[src/rtl/out_wb_fifo.sv]
// rtl/out_wb_fifo.sv - write-back FIFO between the PPU output strobes and a valid/ready consumer
module out_wb_fifo #(
    parameter int DATA_W = 128,
    parameter int ADDR_W = 16,
    parameter int DEPTH  = 8,
    parameter int CNT_W  = 16
) (
    input  logic              i_clk,
    input  logic              i_rst_n,
    input  logic              i_out_we,
    input  logic [DATA_W-1:0] i_out_data,
    input  logic [ADDR_W-1:0] i_out_addr,
    input  logic              i_finish,
    output logic              o_m_valid,
    input  logic              i_m_ready,
    output logic [DATA_W-1:0] o_m_data,
    output logic [ADDR_W-1:0] o_m_addr,
    output logic              o_m_last,
    output logic              o_busy,
    output logic              o_done,
    output logic              o_overflow,
    output logic [CNT_W-1:0]  o_beat_cnt
);

    localparam int PTR_W = (DEPTH > 1) ? $clog2(DEPTH) : 1;
    localparam int OCC_W = PTR_W + 1;
    localparam int ENT_W = ADDR_W + DATA_W;
    localparam logic [OCC_W-1:0] FULL_C = OCC_W'(DEPTH);

    typedef enum logic [1:0] {
        S_IDLE   = 2'd0,
        S_ACTIVE = 2'd1,
        S_DRAIN  = 2'd2,
        S_DONE   = 2'd3
    } state_t;

    logic [ENT_W-1:0] mem_q [DEPTH];
    logic [PTR_W-1:0] wr_ptr_q;
    logic [PTR_W-1:0] rd_ptr_q;
    logic [OCC_W-1:0] count_q;
    logic [OCC_W-1:0] count_d;
    state_t           state_q;
    logic             busy_q;
    logic             done_q;
    logic             overflow_q;
    logic [CNT_W-1:0] beat_cnt_q;

    logic             fifo_push;
    logic             fifo_pop;
    logic             fifo_drop;
    logic [ENT_W-1:0] head_ent;

    // A pop frees the head slot this edge, so a full FIFO may still take a write alongside it
    assign fifo_pop  = o_m_valid && i_m_ready;
    assign fifo_push = i_out_we && ((count_q < FULL_C) || fifo_pop);
    assign fifo_drop = i_out_we && !fifo_push;

    assign head_ent   = mem_q[rd_ptr_q];
    assign o_m_valid  = (count_q != '0);
    assign o_m_addr   = head_ent[ENT_W-1:DATA_W];
    assign o_m_data   = head_ent[DATA_W-1:0];
    assign o_m_last   = o_m_valid && (state_q == S_DRAIN) && (count_q == OCC_W'(1)) && !i_out_we;
    assign o_busy     = busy_q;
    assign o_done     = done_q;
    assign o_overflow = overflow_q;
    assign o_beat_cnt = beat_cnt_q;

    // Next occupancy: simultaneous push and pop leave it unchanged
    always_comb begin
        count_d = count_q;
        if (fifo_push && !fifo_pop) begin
            count_d = count_q + 1'b1;
        end else if (fifo_pop && !fifo_push) begin
            count_d = count_q - 1'b1;
        end
    end

    // Entry storage and wrapping pointers; reset discards all contents
    always_ff @(posedge i_clk or negedge i_rst_n) begin
        if (!i_rst_n) begin
            for (int i = 0; i < DEPTH; i++) begin
                mem_q[i] <= '0;
            end
            wr_ptr_q <= '0;
            rd_ptr_q <= '0;
            count_q  <= '0;
        end else begin
            if (fifo_push) begin
                mem_q[wr_ptr_q] <= {i_out_addr, i_out_data};
                wr_ptr_q        <= wr_ptr_q + 1'b1;
            end
            if (fifo_pop) begin
                rd_ptr_q <= rd_ptr_q + 1'b1;
            end
            count_q <= count_d;
        end
    end

    // Matrix state machine with registered busy/done, sticky overflow and beat counter
    always_ff @(posedge i_clk or negedge i_rst_n) begin
        if (!i_rst_n) begin
            state_q    <= S_IDLE;
            busy_q     <= 1'b0;
            done_q     <= 1'b0;
            overflow_q <= 1'b0;
            beat_cnt_q <= '0;
        end else begin
            if (fifo_pop && (beat_cnt_q != '1)) begin
                beat_cnt_q <= beat_cnt_q + 1'b1;
            end
            if (fifo_drop) begin
                overflow_q <= 1'b1;
            end
            done_q <= 1'b0;
            busy_q <= 1'b1;
            case (state_q)
                S_IDLE: begin
                    busy_q <= 1'b0;
                    if (i_out_we) begin
                        state_q    <= S_ACTIVE;
                        busy_q     <= 1'b1;
                        overflow_q <= 1'b0;
                        beat_cnt_q <= '0;
                    end else if (i_finish) begin
                        state_q <= S_DONE;
                        busy_q  <= 1'b1;
                        done_q  <= 1'b1;
                    end
                end
                S_ACTIVE: begin
                    if (i_finish) begin
                        state_q <= S_DRAIN;
                    end
                end
                S_DRAIN: begin
                    // Late pushes keep the drain alive; finish is ignored here
                    if ((count_d == '0) && !fifo_push) begin
                        state_q <= S_DONE;
                        done_q  <= 1'b1;
                    end
                end
                S_DONE: begin
                    if (i_out_we) begin
                        state_q    <= S_ACTIVE;
                        overflow_q <= 1'b0;
                        beat_cnt_q <= '0;
                    end else begin
                        state_q <= S_IDLE;
                        busy_q  <= 1'b0;
                    end
                end
                default: begin
                    state_q <= S_IDLE;
                    busy_q  <= 1'b0;
                end
            endcase
        end
    end

endmodule

[config.mk]
export PLATFORM = asap7
export DESIGN_NAME = out_wb_fifo
export DESIGN_NICKNAME = d
export VERILOG_FILES = /design/src/rtl/out_wb_fifo.sv
export SDC_FILE = /design/constraint.sdc
export NUM_CORES = 2
export LEC_CHECK = 0
export BUFFER_PORTS_ARGS = -buffer_cell BUFx4_ASAP7_75t_R
export CAP_MARGIN = 20
export CORE_MARGIN = 1
export CORE_UTILIZATION = 45
export CORNER = BC
export CTS_CLUSTER_DIAMETER = 5
export DETAILED_ROUTE_END_ITERATION = 8
export SLEW_MARGIN = 20
export SYNTH_ARGS = -nofsm -noshare
export SYNTH_HDL_FRONTEND = slang
export SYNTH_SLANG_ARGS = --single-unit
[constraint.sdc]
# times in ps, capacitances in fF
create_clock -name i_clk -period 320 [get_ports i_clk]
set_input_delay 32 -clock i_clk [delete_from_list [all_inputs] [get_ports i_clk]]
set_output_delay 32 -clock i_clk [all_outputs]
set_load 1 [all_outputs]
==> summary.md <==
| Metric | Value |
|---|---|
| Initial Util | `45.3%` |
| Clk sink count | `1183` |
| Synth Warn # | `1` |
| Failing checks | `setup timing` |
| CTS Root Cell | `BUFx16f` |
| DIE AREA | `2140 um^2` |
| Crit-path cells | `BUFx10 -> BUFx12f -> BUFx10 -> OA211x2 -> OR3x1 -> OA21x2 -> BUFx6f` |
| Worst Hold Path EP | `mem_q[365]$_DFFE_PN0P_` |
| Leak pwr | `620 nW` |
| Final WL | `23.0 mm` |
| Non-filler cells in the finished layout | `9176` |
| Port bufs | `313` |
| CP Max Fanout | `36` |
| Post-synth top area cell | `DFFASRHQNx1` |
| DR iter-0 viols | `1429` |
| Async set or reset register ratio after synthesis | `100%` |
| Setup TNS | `-3852 ps` |
| Outcome | `finished with violations` |
| WP data arrival | `346 ps` |
| Hold path depth | `6` |
| Post-layout worst setup margin | `-58.1 ps` |
| Largest net degree at the start of global routing | `93` |
| Max Used Layer | `M6` |
| Startpoint Class | `register` |
| Cells after Synth | `6154` |
| Slew Limit Fails | `0` |
| CTS buffer count | `184` |
| All-Layer GR Usage | `12.1%` |
| Final Setup Violations | `144` |
| DRT M2 WL | `8.76 mm` |
| Via count | `67300` |
| CP max stage cell | `OA211x2` |
| Drt drc | `0` |
| Worst Path Buf+Inv | `4` |
| Worst hold slack | `18.2 ps` |
| Top Ports | `314` |
| Netlist cell types | `30` |
| Worst slew margin | `42.3%` |
| H-tree depth | `4` |
| Antenna Cells | `0` |
| DR pass1 iterations | `4` |
| Hold/Removal Path Class | `primary input to register` |
| Reg clk slew, reported paths | `9 ps` |
| CP endpoint kind | `primary output` |
| Hold_sp | `i_out_data[77]` |
| Seq/Total Area, Yosys | `50.9%` |
| FF-to-FF Start | `count_q[3]$_DFF_PN0_` |
| Area delta synth->final | `33.1%` |
| Critical path class | `register to primary output` |
| Synth top area share | `50.9%` |
| Fin crit share | `118%` |
| Clk_skew | `10.8 ps` |
| First-pass GRT wire length | `33.6 mm` |
| Layout cell share with drive strength beyond 1 | `30.9%` |
| Max rail drop VDD | `0.0145 V` |
| Post-route cell area | `1170 um^2` |
| Min Tclk post-route | `378 ps` |
| Clock Path Buffers | `3` |
| Hold Violations, Final | `0` |
| Main flop type after synthesis | `DFFASRHQNx1` |
| Vias per Instance | `7.33` |
| Setup slack, reg-to-reg | `26 ps` |
| Final net count | `8757` |
| F_max | `2650 MHz` |
| RSZ-0062 raised after global routing | `yes` |
| WP data required | `288 ps` |
| CTS tree | `done` |
| WL/cell | `2.51 um` |
| Power per cell area | `37400 nW/um^2` |
| Final Wtd Congestion | `0.567` |
| Synth cell count leaders | `AO21x1, DFFASRHQNx1, NOR2x1, INVx1, NAND2x1` |
| Final HPWL DP | `12.8 mm` |
| Post-Route Utilization | `60.3%` |
| Max incr delay on CP | `60 ps` |
| Top cell by count, worst path | `BUFx10` |
| # rows | `163` |
| Top post-synthesis cells by area | `DFFASRHQNx1, AO21x1, NOR2x1, OA211x2, NAND2x1` |
| Die width | `46.2 um` |
| Number of global-route vias before repair | `59400` |
| Max Cap Viol | `0` |
| # fillers | `9871` |
| DRT antenna net count | `0` |
| CP delay by family, top | `compound AO/OA/AOI/OAI gates` |
| WL M3 | `11.5 mm` |
| Most common cell in the netlist | `AO21x1` |
| Mean Syn Cell Area | `0.143 um^2` |
| Die Height | `46.2 um` |
| DR WL M4 | `2.27 mm` |
| Slew @ Worst Pin | `185 ps` |
| Clock latency at the later pin of the worst-skew pair | `93 ps` |
| Core ar. | `1940 um^2` |
| Critical R2R Capture | `mem_q[800]$_DFFE_PN0P_` |
| Flops & latches, synth | `1183` |
| Total power draw | `43.8 mW` |
| Mapped cell area | `881 um^2` |
| GRT overflow | `0` |
| Placed Cells | `7806` |
| Post-DP Area | `966 um^2` |
| Dpl ws | `44.5 ps` |
| R2R cell count | `7` |
-- logic make-up after synthesis --
logic type,count (synthesis),share of synthesized area (%)
and+or+nand+nor,1955,19.5
AOI/OAI and AO/OA,2051,22.6
other,1,0.00496
DFF,1183,50.9
xor gates and xnor gates,11,0.200
buffers and inverters,953,6.83
-- final cells by class --
| cell class | instances | area, um^2 | share of cell area [%] |
|---|---|---|---|
| Sequential cell | 1183 | 448 | 38.2 |
| Timing Repair inverter | 3 | 0.394 | 0.0336 |
| Clock buffer | 253 | 91.6 | 7.81 |
| Tie cell | 1183 | 51.7 | 4.41 |
| Inverter | 468 | 20.8 | 1.77 |
| Timing Repair Buffer | 1568 | 156 | 13.3 |
| Tap cell | 408 | 11.9 | 1.01 |
| Multi-Input combinational cell | 4017 | 374 | 31.9 |
| Clock inverter | 93 | 16.9 | 1.44 |
-- routing by layer --
layer,global-route usage (%),vias up
M7,0,-
M6,0,0
M5,2.09,4
M4,2.23,488
M3,25.1,4223
M2,30.1,38500
M1,-,24100
-- power by group --
| part | switching (mW) | internal [mW] |
|---|---|---|
| clock | 3.35 | 8.82 |
| sequential | 2.35 | 9.70 |
| combinational | 8.41 | 11.2 |
-- worst max-delay path by stage --
stage	slack (ps)	depth (start not counted)	to	start
floorplan	100	8	o_m_data[100]	rd_ptr_q[1]$_DFFE_PN0P_
global placement	47	6	mem_q[784]$_DFFE_PN0P_	count_q[3]$_DFF_PN0_
detailed placement	44	6	mem_q[787]$_DFFE_PN0P_	count_q[3]$_DFF_PN0_
CTS	-43	8	o_m_data[106]	rd_ptr_q[1]$_DFFE_PN0P_
global route	-66	7	o_m_data[92]	rd_ptr_q[0]$_DFFE_PN0P_
finish	-58	7	o_m_data[92]	rd_ptr_q[0]$_DFFE_PN0P_
-- placed cells by master, fill, tap and decap left out, drive strengths merged --
cell and n:
AOI21 5, AO32 1, AND2 13, NAND3 1, OAI21 150, OR4 4, NAND2 442, OA21 150
AND3 18, OA211 437, CKINVDC 31, AND5 3, AO21 1306, AND4 4, OR5 3, OR3 155
OR2 148, NOR3 2, AO22 1, BUF 1821, OA22 1, NOR2 1162, XNOR2 11, INV 533
DFFASRHQN 1183, TIEHI 1183
-- flip-flops by register name (all words and copies together), names as in the netlist --
| register | count |
|---|---|
| mem_q | 1152 |
| o_overflow | 1 |
| count_q | 4 |
| o_done | 1 |
| rd_ptr_q | 3 |
| o_busy | 1 |
| wr_ptr_q | 3 |
| state_q | 2 |
| o_beat_cnt | 16 |
-- what timing repair did --
item                        CTS  global route
setup endpoints to repair   144           144
resized for setup           187           295
setup buffers                15            59
cloned                       18            50
hold buffers                886             0
hold endpoints to repair   1629             0
pin swaps                    61           124
-- worst min-delay path: stages --
cell	delay [ps]
BUFx2	11
BUFx2	13
BUFx2	13
BUFx4	17
BUFx2	19
AO21x1	17
(Power assumes the default switching activity.)
